**src/rtl/fft_addr_gen_if.sv**
```systemverilog
`default_nettype none
// ----------------------------------------------------------------------------
// fft_addr_gen_if : control and RAM/ROM address bundle of the FFT sequencer
// Rev 1.0
// ----------------------------------------------------------------------------
interface fft_addr_gen_if #(
  parameter int L_MAX = 9
);
  logic             start;
  logic [3:0]       log_n;
  logic             inverse;
  logic             hold;
  logic             rd_en;
  logic [L_MAX-1:0] rd_add1;
  logic [L_MAX-1:0] rd_add2;
  logic [L_MAX-2:0] tw_addr;
  logic             tw_conj;
  logic             wr_en;
  logic [L_MAX-1:0] wr_add1;
  logic [L_MAX-1:0] wr_add2;
  logic [3:0]       stage;
  logic             busy;
  logic             done;

  // Host side: issues requests and consumes the address streams.
  modport master (
    output start, log_n, inverse, hold,
    input  rd_en, rd_add1, rd_add2, tw_addr, tw_conj,
    input  wr_en, wr_add1, wr_add2, stage, busy, done
  );

  // Sequencer side.
  modport slave (
    input  start, log_n, inverse, hold,
    output rd_en, rd_add1, rd_add2, tw_addr, tw_conj,
    output wr_en, wr_add1, wr_add2, stage, busy, done
  );
endinterface
`default_nettype wire

```
**src/rtl/fft_addr_gen.sv**
```systemverilog
`default_nettype none
// ----------------------------------------------------------------------------
// fft_addr_gen : in-place radix-2 DIT FFT read/write address and twiddle sequencer
// Rev 1.0
// ----------------------------------------------------------------------------
module fft_addr_gen #(
  parameter int L_MAX   = 9,
  parameter int MIN_LOG = 3,
  parameter int LAT     = 3
) (
  input  wire logic    clk,
  input  wire logic    rst,
  fft_addr_gen_if.slave bus
);

  localparam logic [1:0] c_IDLE  = 2'd0;
  localparam logic [1:0] c_RUN   = 2'd1;
  localparam logic [1:0] c_DRAIN = 2'd2;
  localparam logic [1:0] c_DONE  = 2'd3;

  localparam int DW = 2 * L_MAX + 1;
  localparam logic [L_MAX:0]   c_ONE   = {{L_MAX{1'b0}}, 1'b1};
  localparam logic [L_MAX-1:0] c_J_ONE = {{(L_MAX-1){1'b0}}, 1'b1};

  logic [1:0]       r_state;
  logic [3:0]       r_s;
  logic [3:0]       r_log;
  logic [L_MAX-1:0] r_j;
  logic [L_MAX-1:0] r_k;
  logic [3:0]       r_dcnt;
  logic             r_conj;
  logic [L_MAX-1:0] r_add1;
  logic [L_MAX-1:0] r_add2;
  logic [L_MAX-2:0] r_tw;
  logic [DW-1:0]    r_dly [LAT];

  logic [L_MAX:0]   w_half;
  logic [L_MAX:0]   w_span;
  logic [L_MAX:0]   w_npts;
  logic [L_MAX:0]   w_k_next;
  logic             w_col_end;
  logic             w_stage_end;
  logic             w_issue;
  logic [L_MAX-1:0] w_add1;
  logic [L_MAX-1:0] w_add2;
  logic [L_MAX-2:0] w_tw;
  logic [3:0]       w_log_clamp;

  // Loop geometry of the current stage; one extra bit keeps k+2^s from wrapping.
  assign w_half      = c_ONE << (r_s - 4'd1);
  assign w_span      = c_ONE << r_s;
  assign w_npts      = c_ONE << r_log;
  assign w_k_next    = {1'b0, r_k} + w_span;
  assign w_col_end   = (w_k_next >= w_npts);
  assign w_stage_end = w_col_end && ({1'b0, r_j} == (w_half - c_ONE));
  assign w_issue     = (r_state == c_RUN) && !bus.hold;

  assign w_add1 = r_k;
  assign w_add2 = r_k + w_half[L_MAX-1:0];
  assign w_tw   = r_j[L_MAX-2:0] << (4'(L_MAX) - r_s);

  always_comb begin
    w_log_clamp = bus.log_n;
    if (bus.log_n < 4'(MIN_LOG)) begin
      w_log_clamp = 4'(MIN_LOG);
    end else if (bus.log_n > 4'(L_MAX)) begin
      w_log_clamp = 4'(L_MAX);
    end
  end

  always_ff @(posedge clk or posedge rst) begin
    if (rst) begin
      r_state <= c_IDLE;
      r_s     <= 4'd0;
      r_log   <= 4'd0;
      r_j     <= '0;
      r_k     <= '0;
      r_dcnt  <= 4'd0;
      r_conj  <= 1'b0;
      r_add1  <= '0;
      r_add2  <= '0;
      r_tw    <= '0;
    end else begin
      case (r_state)
        c_IDLE: begin
          if (bus.start) begin
            r_log   <= w_log_clamp;
            r_conj  <= bus.inverse;
            r_s     <= 4'd1;
            r_j     <= '0;
            r_k     <= '0;
            r_state <= c_RUN;
          end
        end
        c_RUN: begin
          if (w_issue) begin
            r_add1 <= w_add1;
            r_add2 <= w_add2;
            r_tw   <= w_tw;
            if (w_stage_end) begin
              r_dcnt  <= 4'(LAT - 1);
              r_state <= c_DRAIN;
            end else if (w_col_end) begin
              r_j <= r_j + c_J_ONE;
              r_k <= r_j + c_J_ONE;
            end else begin
              r_k <= w_k_next[L_MAX-1:0];
            end
          end
        end
        c_DRAIN: begin
          // Let every write of this stage land before the next stage reads.
          if (r_dcnt == 4'd0) begin
            if (r_s < r_log) begin
              r_s     <= r_s + 4'd1;
              r_j     <= '0;
              r_k     <= '0;
              r_state <= c_RUN;
            end else begin
              r_state <= c_DONE;
            end
          end else begin
            r_dcnt <= r_dcnt - 4'd1;
          end
        end
        default: begin
          r_state <= c_IDLE;
        end
      endcase
    end
  end

  // Read side; addresses hold their last issued value while not issuing.
  assign bus.rd_en   = w_issue;
  assign bus.rd_add1 = w_issue ? w_add1 : r_add1;
  assign bus.rd_add2 = w_issue ? w_add2 : r_add2;
  assign bus.tw_addr = w_issue ? w_tw   : r_tw;
  assign bus.tw_conj = r_conj;
  assign bus.stage   = (r_state == c_IDLE) ? 4'd0 : r_s;
  assign bus.busy    = (r_state != c_IDLE);
  assign bus.done    = (r_state == c_DONE);

  always_ff @(posedge clk or posedge rst) begin
    if (rst) begin
      for (int i = 0; i < LAT; i++) begin
        r_dly[i] <= '0;
      end
    end else begin
      r_dly[0] <= {bus.rd_en, bus.rd_add1, bus.rd_add2};
      for (int i = 1; i < LAT; i++) begin
        r_dly[i] <= r_dly[i-1];
      end
    end
  end

  assign bus.wr_en   = r_dly[LAT-1][DW-1];
  assign bus.wr_add1 = r_dly[LAT-1][2*L_MAX-1:L_MAX];
  assign bus.wr_add2 = r_dly[LAT-1][L_MAX-1:0];

endmodule
`default_nettype wire

```
**src/flat_wrapper.sv**
```systemverilog
// flat-port wrapper written by rule: the top's interface ports become plain ports
module fft_addr_gen_flat 
#(
  parameter int L_MAX   = 9,
  parameter int MIN_LOG = 3,
  parameter int LAT     = 3
)
  (clk, rst, bus_start, bus_log_n, bus_inverse, bus_hold, bus_rd_en, bus_rd_add1, bus_rd_add2, bus_tw_addr, bus_tw_conj, bus_wr_en, bus_wr_add1, bus_wr_add2, bus_stage, bus_busy, bus_done);
  fft_addr_gen_if #(.L_MAX(L_MAX)) bus_i ();
  input  wire logic clk;
  input  wire logic rst;
  input wire logic [$bits(bus_i.start)-1:0] bus_start;
  input wire logic [$bits(bus_i.log_n)-1:0] bus_log_n;
  input wire logic [$bits(bus_i.inverse)-1:0] bus_inverse;
  input wire logic [$bits(bus_i.hold)-1:0] bus_hold;
  output wire logic [$bits(bus_i.rd_en)-1:0] bus_rd_en;
  output wire logic [$bits(bus_i.rd_add1)-1:0] bus_rd_add1;
  output wire logic [$bits(bus_i.rd_add2)-1:0] bus_rd_add2;
  output wire logic [$bits(bus_i.tw_addr)-1:0] bus_tw_addr;
  output wire logic [$bits(bus_i.tw_conj)-1:0] bus_tw_conj;
  output wire logic [$bits(bus_i.wr_en)-1:0] bus_wr_en;
  output wire logic [$bits(bus_i.wr_add1)-1:0] bus_wr_add1;
  output wire logic [$bits(bus_i.wr_add2)-1:0] bus_wr_add2;
  output wire logic [$bits(bus_i.stage)-1:0] bus_stage;
  output wire logic [$bits(bus_i.busy)-1:0] bus_busy;
  output wire logic [$bits(bus_i.done)-1:0] bus_done;
  assign bus_i.start = bus_start;
  assign bus_i.log_n = bus_log_n;
  assign bus_i.inverse = bus_inverse;
  assign bus_i.hold = bus_hold;
  assign bus_rd_en = bus_i.rd_en;
  assign bus_rd_add1 = bus_i.rd_add1;
  assign bus_rd_add2 = bus_i.rd_add2;
  assign bus_tw_addr = bus_i.tw_addr;
  assign bus_tw_conj = bus_i.tw_conj;
  assign bus_wr_en = bus_i.wr_en;
  assign bus_wr_add1 = bus_i.wr_add1;
  assign bus_wr_add2 = bus_i.wr_add2;
  assign bus_stage = bus_i.stage;
  assign bus_busy = bus_i.busy;
  assign bus_done = bus_i.done;
  fft_addr_gen #(.L_MAX(L_MAX), .MIN_LOG(MIN_LOG), .LAT(LAT)) u_core (.clk(clk), .rst(rst), .bus(bus_i));
endmodule
```
**config.mk**
```make
export PLATFORM = ihp-sg13g2
export DESIGN_NAME = fft_addr_gen_flat
export DESIGN_NICKNAME = d
export VERILOG_FILES = /design/src/rtl/fft_addr_gen_if.sv /design/src/rtl/fft_addr_gen.sv /design/src/flat_wrapper.sv
export SDC_FILE = /design/constraint.sdc
export NUM_CORES = 1
export LEC_CHECK = 0
export BUFFER_PORTS_ARGS = -buffer_cell sg13g2_buf_2
export CORE_MARGIN = 22
export CORE_UTILIZATION = 40
export CTS_BUF_LIST = sg13g2_buf_4 sg13g2_buf_8
export CTS_CLUSTER_DIAMETER = 80
export DETAILED_ROUTE_END_ITERATION = 7
export PLACE_DENSITY_LB_ADDON = 0.08
export SLEW_MARGIN = 20
export SYNTH_ARGS = -nofsm -noshare
export SYNTH_HDL_FRONTEND = slang
export SYNTH_SLANG_ARGS = --single-unit
```
**constraint.sdc**
```tcl
create_clock -name clk -period 7.2 [get_ports clk]
set_input_delay 0.72 -clock clk [delete_from_list [all_inputs] [get_ports clk]]
set_output_delay 0.72 -clock clk [all_outputs]
set_load 0.03 [all_outputs]
```
== Word level (Yosys, flattened, before mapping) ==
Cells that the tools add are included.
Widths: inputs -> output; s select.
Storage, ports and cells
  bits in registers: 116
  bits of input ports: 9
  output and inout bits: 53
  word-level logic and storage cells: 87
Cells by class
  $add $sub $neg: 8
  order comparisons: 4
  eq/ne operators: 12
  shift-type cells: 4
  multiplexer cells: 31
  reduce and logical (&&, ||, !) cells: 15
Operators by type and width (number)
  $mux 9: 11
  $pmux 9 s3: 2
  $mux 4: 9
  $shl 1x4->10 const A: 3
  $pmux 4 s2: 2
  $reduce_and 4->1: 3
  $add 9x10->10: 1
  $eq 9x10->1: 1
  $ge 10x10->1: 1
  $mux 2: 5
  $ne 2x1->1 const B: 5
  $sub 10x1->10 const B: 1
  $add 9x1->9 const B: 1
  $add 9x9->9: 1
  $mux 8: 1
  $shl 8x4->8: 1
  $sub 4x1->4 const B: 2
  $reduce_and 7->1: 1
  $ne 2x2->1 const B: 3
  $pmux 2 s3: 1
  $reduce_and 6->1: 1
  $reduce_bool 2->1: 3
  $add 4x1->4 const B: 1
  $eq 2x2->1 const B: 2
  other kinds (11): 12

== Depth between registers and ports, before layout ==
Gate-level depths: netlist of the first run.
  word-level depth: 8
  mapped depth: 16
  depth with buffers taken out: 11

== Worst setup path before layout of the first run ==
OpenSTA, ideal clock, no wires.
  kind: register to output
  start: register u_core.r_s[0]
  end: output bus_rd_add2[8]
  arrival time: 1.829 ns
  required time: 6.480 ns
  setup slack: 4.651 ns
  cell stages (with the launch flop): 14
  buffers on the path: 2
  cell sequence: dfrbpq_1 -> buf_4 -> buf_1 -> nand3b_1 -> a21oi_1 -> nand2_1 -> a21oi_1 -> o21ai_1 -> and2_1 -> nor2_1 -> o21ai_1 -> a221oi_1 -> xnor2_1 -> o21ai_1
On the way
  cells in the longest elaborated chain, start to end: 4
RTL lines
  start: declaration: line fft_addr_gen.sv:26  | logic [3:0] r_s;
  start signal: assignment: line fft_addr_gen.sv:115  | r_s <= r_s + 4'd1;
  $sub 4x1->4: line fft_addr_gen.sv:50  | assign w_half = c_ONE << (r_s - 4'd1);
  $shl 1x4->10: line fft_addr_gen.sv:50
  $add 9x9->9: line fft_addr_gen.sv:59  | assign w_add2 = r_k + w_half[L_MAX-1:0];
  $mux 9: line fft_addr_gen.sv:136  | assign bus.rd_add2 = w_issue ? w_add2 : r_add2;
  end: declaration: line flat_wrapper.sv:18  | output wire logic [$bits(bus_i.rd_add2)-1:0] bus_rd_add2;
No other way between the ends.

== Final worst setup path of the first run ==
Same ends and word-level chain as after synthesis.

==> results.tsv, run 1 <==
metric	value	unit
drive_above_1_share	0.1551	
die_w	210.5	um
cts.repair.resized	0	
drv_cap	0	
first_pass_iters	4	
syn_inst	666	
core	26990	um2
syn2layout_area_growth	13.83	%
p_seq_frac	0.433	
start_util	0.4110	
max_freq	0.3001	GHz
io_buffers	61	
crit_arrival	2610	ps
finalInstanceArea	12630	um2
reg2reg_to	u_core.r_k[0]	
finalSetupTns	0	ps
synth_flop_cell	dfrbpq_1	
power_switching_share	0.3033	
period_needed	3333	ps
cts_tree	built	
dpl.cell_count	719	
synth_warnings	1	
die-area	44330	um2
crit_required	6480	ps
worst_setup_path_start_kind	flip-flop	
viasPerCell	6.562	
via_count	5118	
use_metal4	0.001497	
hp-class	reg2reg	
pin_count	62	
drtIter0Drc	286	
synth_top_area_frac	0.5122	
synth_xor_xnor_area_share	0.04448	
fp.dieH	210.5	um
busiest_layer	Metal2	
power_frac_comb	0.305	
grt_pass1_wl	36.01	mm
tightest_slew	510.7	ps
cts-root-buf	buf_8	
yosys-top-cells-area	dfrbpq_1 51%, o21ai_1 8.2%, nand2_1 4.2%	
endpoint_kind	primary output	
setup_viol	0	
regToRegSetupSlack	4120	ps
drc	0	
grt.total_usage	0.07087	
timing.rr.start	u_core.r_s[0]	
pre_cts_slack	4221	ps
overflow	0	
clkPwrFrac	0.262	
cts_buffers	49	
nets	779	
postCtsSetupRepairBufs	0	
pwr_density_cell	222.1	nW/um2
synth_seq_cells	116	
total_power	2.806	mW
clk-insertion-delay-late	300	ps
syn-num-nets	675	
violations	max-fanout violations	
n_tap_cell	0	
clk_pin_slew	30	ps
synth_top_cell_by_area	dfrbpq_1	
cts_buffer_depth	3	
synth_compound_area_frac	0.1576	
critical_path.endpoint	bus_rd_add2[8]	
p_int	1.954	mW
use_metal2	0.1764	
avgSynthCellArea	16.66	um2
status	finished with violations	
crit_fanout	8	
num_rows	43	
syn_area	11100	um2
rsz0062_at_grt	no	
insertedDiodeCount	0	
critPathKind	reg2out	
grtUsagemetal3	0.1127	
clock-sinks	116	
hold_viol	0	
fin_crit_sh	0.4629	
synth.area.mux_share	0.03598	
yosys.area_share.simple	0.1735	
leakage	966.9	nW
post_dp_cell_area	11410	um2
wl_per_cell	29.82	um
grt_pass1_vias	5278	
setup_slack	3867	ps
synthTopCellsByCount	116 x dfrbpq_1, 100 x o21ai_1, 64 x nand2_1, 52 x buf_1, 39 x nor2_1	
wl	23.26	mm
cts_max_level	5	
yosysMostFrequentCell	dfrbpq_1	
fin_cells	780	
grt_max_degree	17	
cp-startpoint	u_core.r_s[0]	
reg2regPathDepth	15	
gp_congestion	0.5171	
grt_antenna_before_repair	0	
ys_seq_area_frac	0.5122	
synth_comb_area_leader	simple AND/OR/NAND/NOR gates	
holdBufCountCts	0	
hpwl	17.67	mm
postRouteAntennaNets	0	
synthDistinctLibCells	34	
power.switching	0.8509	mW
drv_fanout	1	
drv_slew	0	
peakVddDrop	1.887	mV
finClkSkew	7.700	ps
relSlewSlack	0.7963	
[power by group through the flow]
stage	combinational (mW)	clock, mW	sequential (mW)
2_1_floorplan	0.711	0	1.20
3_3_place_gp	0.847	0	1.22
3_5_place_dp	0.849	0	1.22
4_1_cts	0.854	0.743	1.22
5_1_grt	0.939	0.779	1.23
6_report	0.857	0.734	1.21
[placed cells by master (no fill, tap or decap)]
cell type	netlist	final
nand2_2	1	1
a21o_1	11	11
a221oi_1	12	12
nand4_1	7	7
and2_1	11	11
buf_1	52	61
xor2_1	5	5
xnor2_1	29	29
mux2_1	22	22
nand3b_1	5	5
and4_1	4	4
nor4_1	3	3
a21oi_1	33	33
or4_1	2	2
nor2_2	4	4
nor2_1	39	39
o21ai_1	100	100
nand2_1	64	64
buf_2	5	61
nor3_1	14	14
nand2b_2	1	1
or2_1	9	9
nor2b_2	2	2
a22oi_1	21	21
or3_1	6	6
buf_8	6	49
nand2b_1	12	12
inv_1	30	42
nand3_1	21	21
nor3_2	3	3
dfrbpq_1	116	116
nor2b_1	10	10
[critical path, stage by stage, from the launching register on]
cell and delay (ps):
dfrbpq_1 190, buf_1 190, buf_1 240, nand3b_1 130, a21oi_1 190, nand2_1 130, a21oi_1 140, o21ai_1 120
and2_1 90, nor2_1 110, o21ai_1 160, a221oi_1 190, xnor2_1 130, o21ai_1 130, buf_2 150
[worst min path at each step]
stage	endpoint	depth (start not counted)	startpoint
finish	u_core.bus.wr_add1[0]	0	u_core.r_dly[28]
global route	u_core.bus.wr_add1[0]	0	u_core.r_dly[28]
CTS	u_core.r_dly[19]	0	u_core.r_dly[38]
detailed placement	u_core.bus.wr_add1[0]	0	u_core.r_dly[28]
global placement	u_core.bus.wr_add1[1]	0	u_core.r_dly[29]
floorplan	u_core.bus.wr_add1[0]	0	u_core.r_dly[28]
[layout make-up]
type	instances	area (um2)
clock inverters	12	65.32
flip-flops and latches	116	5683
clock buffers	49	1156
multi-input cells	451	4567
fillers	1610	14360
repair buffers	122	996.1
inverters	30	163.3
[cells by family after synthesis]
logic type,Yosys count
and+or+nand+nor,218
AOI/OAI and AO/OA,177
DFF,116
buffers and inverters,99
xor gates and xnor gates,34
muxes,22
[routing by layer]
metal	wire length [um]	part of all wire	vias to the layer above
Metal5	0	0	-
Metal4	857	0.037	0
Metal3	10390	0.45	126
Metal2	12020	0.52	2412
Metal1	-	-	2580
[registers in the layout, summed over array words and instances (netlist names)]
| name | cells |
|---|---|
| u_core.r_dly | 38 |
| u_core.bus.wr_add1 | 9 |
| u_core.bus.wr_add2 | 9 |
| u_core.r_add1 | 9 |
| u_core.r_add2 | 9 |
| u_core.r_j | 9 |
| u_core.r_k | 9 |
| u_core.r_tw | 8 |
| u_core.r_dcnt | 4 |
| u_core.r_log | 4 |
| u_core.r_s | 4 |
| u_core.r_state | 2 |
| u_core.bus.tw_conj | 1 |
| u_core.bus.wr_en | 1 |
[stage by stage]
step	utilization	hold WS, ps
global route	0.4679	189.2
finish	0.4679	188.2
CTS	0.4679	176.7
detailed placement	0.4226	184.2
floorplan	-	183.6
global placement	0.4226	183.9
(Power assumes the default switching activity.)
==> run 2: changes to the inputs <==
clock period = 3.3 ns   (was 7.2 ns; I/O delays follow)
==> results.tsv, run 2 (synthesis gave the netlist of run 1 again) <==
metric	value	unit	change
status	finished with violations		unchanged
violations	max-fanout violations		unchanged
die_w	210.5	um	unchanged
drv_fanout	1		unchanged
fin_cells	779		was 780
insertedDiodeCount	0		unchanged
pwr_density_cell	483.6	nW/um2	was 222.1 nW/um2
wl	23.67	mm	was 23.26 mm
worst_setup_path_start_kind	flip-flop		unchanged
crit_slowest_cell	dfrbpq_1		was buf_1
dpl.cell_count	718		was 719
finalSetupTns	0	ps	unchanged
hpwl	18.23	mm	was 17.67 mm
clk-insertion-delay-late	300	ps	about the same
path_cells	buf_1 -> buf_1 -> nand3b_1 -> a21oi_1 -> nand2_1 -> a21oi_1 -> o21ai_1 -> and2_1 -> nor2_1 -> o21ai_1 -> a221oi_1 -> xnor2_1 -> o21ai_1 -> buf_2		unchanged
via_count	5183		was 5118
reg2regPathDepth	14		was 15
holdBufCountCts	0		unchanged
critPathKind	reg2out		unchanged
syn2layout_area_growth	13.80	%	was 13.83%
start_util	0.4110		unchanged
clk_pin_slew	20	ps	was 30 ps
slowest_delay	240	ps	about the same
cts_buffer_depth	3		unchanged
fp.dieH	210.5	um	unchanged
fin_crit_sh	0.8821		
timing.rr.start	u_core.r_s[2]		was u_core.r_s[0]
hold_depth	0		unchanged
grt_pass1_wl	36.49	mm	was 36.01 mm
largest_reg_flops	38		unchanged
grt_antenna_before_repair	0		unchanged
setup_viol	0		unchanged
peakVddDrop	5.176	mV	was 1.887 mV
hold_slack	189.2	ps	was 188.2 ps
tightest_slew	536.6	ps	was 510.7 ps
endpoint_kind	primary output		unchanged
postRouteAntennaNets	0		unchanged
wl_metal2	11.90	mm	was 12.02 mm
seq_area	5683	um2	unchanged
drv_slew	0		unchanged
multi_input_area	4567	um2	unchanged
crit_arrival	2580	ps	was 2610 ps
first_pass_iters	5		was 4
die-area	44330	um2	unchanged
nFillCells	1603		was 1610
postCtsSetupRepairBufs	0		unchanged
cts_max_level	5		unchanged
layout.cells.most_common	dfrbpq_1		unchanged
drive_above_1_share	0.1579		was 0.1551
drv_cap	0		unchanged
overflow	0		unchanged
cts-root-buf	buf_8		unchanged
crit_fanout	8		unchanged
hp-start	u_core.r_dly[23]		was u_core.r_dly[28]
finClkSkew	10.87	ps	was 7.700 ps
layout_common_cells	116 x dfrbpq_1, 100 x o21ai_1, 64 x nand2_1		unchanged
largest-register	u_core.r_dly		unchanged
nets	778		was 779
rsz0062_at_grt	no		unchanged
drc	0		unchanged
regToRegSetupSlack	440	ps	was 4120 ps
n_tap_cell	0		unchanged
drtIter0Drc	320		was 286
cts.repair.resized	0		unchanged
crit_top_cell	o21ai_1		unchanged
grt_pass1_vias	5291		was 5278
wl_metal4	1.115	mm	was 857 um
grt.total_usage	0.07196		was 0.07087
utilization	0.4677		was 0.4679
core	26990	um2	unchanged
hold_viol	0		unchanged
grt_max_degree	17		unchanged
wl_metal3	10.60	mm	was 10.39 mm
pin_count	62		unchanged
io_buffers	61		unchanged
hp-class	reg2reg		unchanged
leakage	971.7	nW	was 966.9 nW
max_freq	0.3435	GHz	
clock-sinks	116		unchanged
reg2reg_to	u_core.r_j[1]		was u_core.r_k[0]
min_to	u_core.bus.wr_add2[4]		was u_core.bus.wr_add1[0]
cts_tree	built		unchanged
period_needed	2911	ps	
maxUsedRoutingLayer	Metal5		was Metal4
cts_buffers	49		unchanged
relSlewSlack	0.7860		was 0.7963
wl_per_cell	30.38	um	was 29.82 um
num_rows	43		unchanged
viasPerCell	6.653		was 6.562
gp_congestion	0.5424		was 0.5171
crit_required	2970	ps	was 6480 ps
-- run 2: cell count changes in the layout (fill, tap and decap cells not counted), sizes merged --
cell	before	now
buf	171	170
-- run 2: per-stage QoR --
step	total power [mW]	cell area [um2]	setup WS [ps]
6_report	6.106	12630	389.2
5_1_grt	6.433	12630	139.0
4_1_cts	6.142	12630	358.5
3_5_place_dp	4.526	11410	498.1
3_3_place_gp	4.517	11410	569.1
2_1_floorplan	4.168	11100	773.4
-- run 2: worst max path at each step --
stage                             start                  to  slack [ps]  depth (start not counted)
after floorplan                     rst  u_core.bus.tw_conj         770                          1
after global placement    u_core.r_s[2]       u_core.r_k[0]         570                         14
after detailed placement  u_core.r_s[2]       u_core.r_j[1]         500                         14
after CTS                 u_core.r_s[0]      bus_rd_add2[8]         360                         14
after global routing      u_core.r_s[0]      bus_rd_add2[8]         140                         14
final                     u_core.r_s[0]      bus_rd_add2[8]         390                         14
-- run 2: layer usage --
metal,vias to the layer above,global-route usage
Metal1,2583,-
Metal2,2448,0.1723
Metal4,6,0.004590
Metal5,-,0
Metal3,146,0.1174
-- run 2: cell type report --
type / count / share of cell area
multi-input combinational: 451 / 0.3617
sequential: 116 / 0.4501
clock inverter: 12 / 0.005173
inverter: 30 / 0.01293
clock buffer: 49 / 0.09154
timing repair buffer: 121 / 0.07860
-- run 2: critical path, delay by kind of cell (launching register included) --
family | cells | cell delay [ps]
AO/OA/AOI/OAI | 6 | 910
flip-flops | 1 | 240
buffers and inverters | 3 | 550
AND/OR/NAND/NOR | 4 | 470
XOR/XNOR | 1 | 120
-- run 2: power breakdown --
group	switching, mW	total, mW	internal (mW)
Sequential	0.128	2.65	2.53
Combinational	1.21	1.85	0.642
Clock	0.505	1.60	1.09
Total	1.84	6.11	4.26
==> run 3: changes to the inputs <==
SKIP_LAST_GASP = 1   (was unset)
clock period = 3.1 ns   (was 3.3 ns; I/O delays follow)
==> results.tsv, run 3 (synthesis gave the netlist of run 1 again) <==
metric	value	unit	change
status	finished with violations		unchanged
violations	max-fanout violations		unchanged
syn2layout_area_growth	14.29	%	was 13.80%
leakage	965.7	nW	was 971.7 nW
utilization	0.4698		was 0.4677
worst-path-buf-inv	3		unchanged
crit_required	2790	ps	was 2970 ps
cts-root-buf	buf_8		unchanged
io_buffers	61		unchanged
drc	0		unchanged
postRouteAntennaNets	0		unchanged
pin_count	62		unchanged
grt_max_degree	17		unchanged
power_switching_share	0.3025		was 0.3016
crit_family	compound AO/OA/AOI/OAI gates		unchanged
total_power	6.530	mW	was 6.106 mW
grt_pass1_wl	36.75	mm	was 36.49 mm
path_cells	buf_1 -> buf_1 -> or2_1 -> a21oi_1 -> nand2_1 -> a21oi_1 -> o21ai_1 -> and2_1 -> nor2_1 -> o21ai_1 -> a221oi_1 -> xnor2_1 -> o21ai_1 -> buf_2		was buf_1 -> buf_1 -> nand3b_1 -> a21oi_1 -> nand2_1 -> a21oi_1 -> o21ai_1 -> and2_1 -> nor2_1 -> o21ai_1 -> a221oi_1 -> xnor2_1 -> o21ai_1 -> buf_2
hpwl	18.20	mm	was 18.23 mm
num_rows	43		unchanged
dpl.cell_count	726		was 718
largest-register	u_core.r_dly		unchanged
layout.cells.most_common	dfrbpq_1		unchanged
clock-sinks	116		unchanged
cts_buffer_depth	3		unchanged
crit_top_cell	o21ai_1		unchanged
viasPerCell	6.677		was 6.653
p_seq_frac	0.434		was 0.435
drv_fanout	1		unchanged
power_frac_comb	0.306		was 0.303
nFillCells	1612		was 1603
via_count	5255		was 5183
hp-start	u_core.r_dly[42]		was u_core.r_dly[23]
layout_common_cells	116 x dfrbpq_1, 100 x o21ai_1, 68 x buf_1		was 116 x dfrbpq_1, 100 x o21ai_1, 64 x nand2_1
wl	23.74	mm	was 23.67 mm
fin_crit_sh	0.8682		
fp.dieH	210.5	um	unchanged
clkPwrFrac	0.260		was 0.262
fin_cells	787		was 779
clk_pin_slew	30	ps	was 20 ps
setup_viol	0		unchanged
cts.repair.resized	0		unchanged
rsz0062_at_grt	no		unchanged
drv_slew	0		unchanged
overflow	0		unchanged
nets	786		was 778
wl_per_cell	30.16	um	was 30.38 um
core	26990	um2	unchanged
relSlewSlack	0.8252		was 0.7860
cts_buffers	49		unchanged
cp-startpoint	u_core.r_s[3]		was u_core.r_s[0]
crit_arrival	2380	ps	was 2580 ps
pre_cts_slack	525.9	ps	was 498.1 ps
crit_fanout	8		unchanged
period_needed	2691	ps	
power.switching	1.975	mW	was 1.841 mW
drtIter0Drc	209		was 320
worst_setup_path_start_kind	flip-flop		unchanged
endpoint_kind	primary output		unchanged
grt_pass1_vias	5299		was 5291
critPathKind	reg2out		unchanged
slowest_delay	210	ps	was 240 ps
crit_slowest_cell	dfrbpq_1		unchanged
die-area	44330	um2	unchanged
insertedDiodeCount	0		unchanged
p_int	4.554	mW	was 4.263 mW
tightest_slew	438.2	ps	was 536.6 ps
die_w	210.5	um	unchanged
n_tap_cell	0		unchanged
holdBufCountCts	0		unchanged
drv_cap	0		unchanged
finalSetupTns	0	ps	unchanged
max_freq	0.3716	GHz	
timing.rr.start	u_core.r_s[3]		was u_core.r_s[2]
gp_congestion	0.5204		was 0.5424
grt.total_usage	0.07242		was 0.07196
finClkSkew	5.722	ps	was 10.87 ps
peakVddDrop	5.862	mV	was 5.176 mV
grt_antenna_before_repair	0		unchanged
hold_viol	0		unchanged
cts_max_level	5		unchanged
clk-insertion-delay-late	300	ps	about the same
setup_slack	408.6	ps	was 389.2 ps
first_pass_iters	5		unchanged
postCtsSetupRepairBufs	0		unchanged
largest_reg_flops	38		unchanged
cts_tree	built		unchanged
pwr_density_cell	514.9	nW/um2	was 483.6 nW/um2
hp-class	reg2reg		unchanged
start_util	0.4110		unchanged
drive_above_1_share	0.1537		was 0.1579
[run 3: cell count changes in the layout (fill, tap and decap cells not counted), sizes merged]
cell / before / now
buf: 170 / 178
[run 3: path summary, 6_finish.rpt]
path	slack, ps	depth (start not counted)	endpoint
worst max-delay path	410	14	bus_rd_add2[8]
worst min-delay path	190	0	u_core.r_dly[23]
worst max register to register	470	14	u_core.r_k[0]
worst min register to register	190	0	u_core.r_dly[23]
max in group asynchronous	1960	5	u_core.r_j[8]
min in group asynchronous	310	2	u_core.bus.wr_add2[0]
[run 3: per-stage QoR]
| step | cell area, um2 | hold slack (ps) |
|---|---|---|
| global placement | 11460 | 184.0 |
| global route | 12680 | 184.4 |
| floorplan | 11100 | 183.6 |
| CTS | 12680 | 181.2 |
| finish | 12680 | 187.4 |
| detailed placement | 11460 | 184.2 |
[run 3: layout make-up]
| cell class | count | area (um2) | area share |
|---|---|---|---|
| Clock buffer | 49 | 1156 | 0.09114 |
| Clock inverter | 12 | 65.32 | 0.005151 |
| Inverter | 30 | 163.3 | 0.01288 |
| Multi-Input combinational cell | 451 | 4567 | 0.3601 |
| Sequential cell | 116 | 5683 | 0.4481 |
| Timing Repair Buffer | 129 | 1047 | 0.08256 |
[run 3: per-layer routing]
metal | routed length (um) | up-vias | GRT usage
Metal3 | 10420 | 144 | 0.1134
Metal1 | - | 2607 | -
Metal4 | 841 | 6 | 0.002095
Metal2 | 12360 | 2498 | 0.1820
Metal5 | 118 | - | 0
[run 3: power groups by stage]
stage          Combinational, mW  Sequential [mW]  Clock (mW)
5_1_grt                     2.20             2.87        1.80
2_1_floorplan               1.65             2.78           0
3_5_place_dp                1.99             2.85           0
6_report                    2.00             2.83        1.70
4_1_cts                     2.00             2.84        1.72
3_3_place_gp                1.99             2.84           0
[run 3: worst reg2reg max path, stage delays in order, from the launching register on]
cell and delay (ps):
dfrbpq_1 210, buf_1 160, nand2b_1 290, nor3_2 320, xnor2_1 160, a221oi_1 90
nor3_1 180, a22oi_1 100, or4_1 240, a22oi_1 160, buf_1 200, buf_1 130
nand2_2 60, o21ai_1 90, a21o_1 110
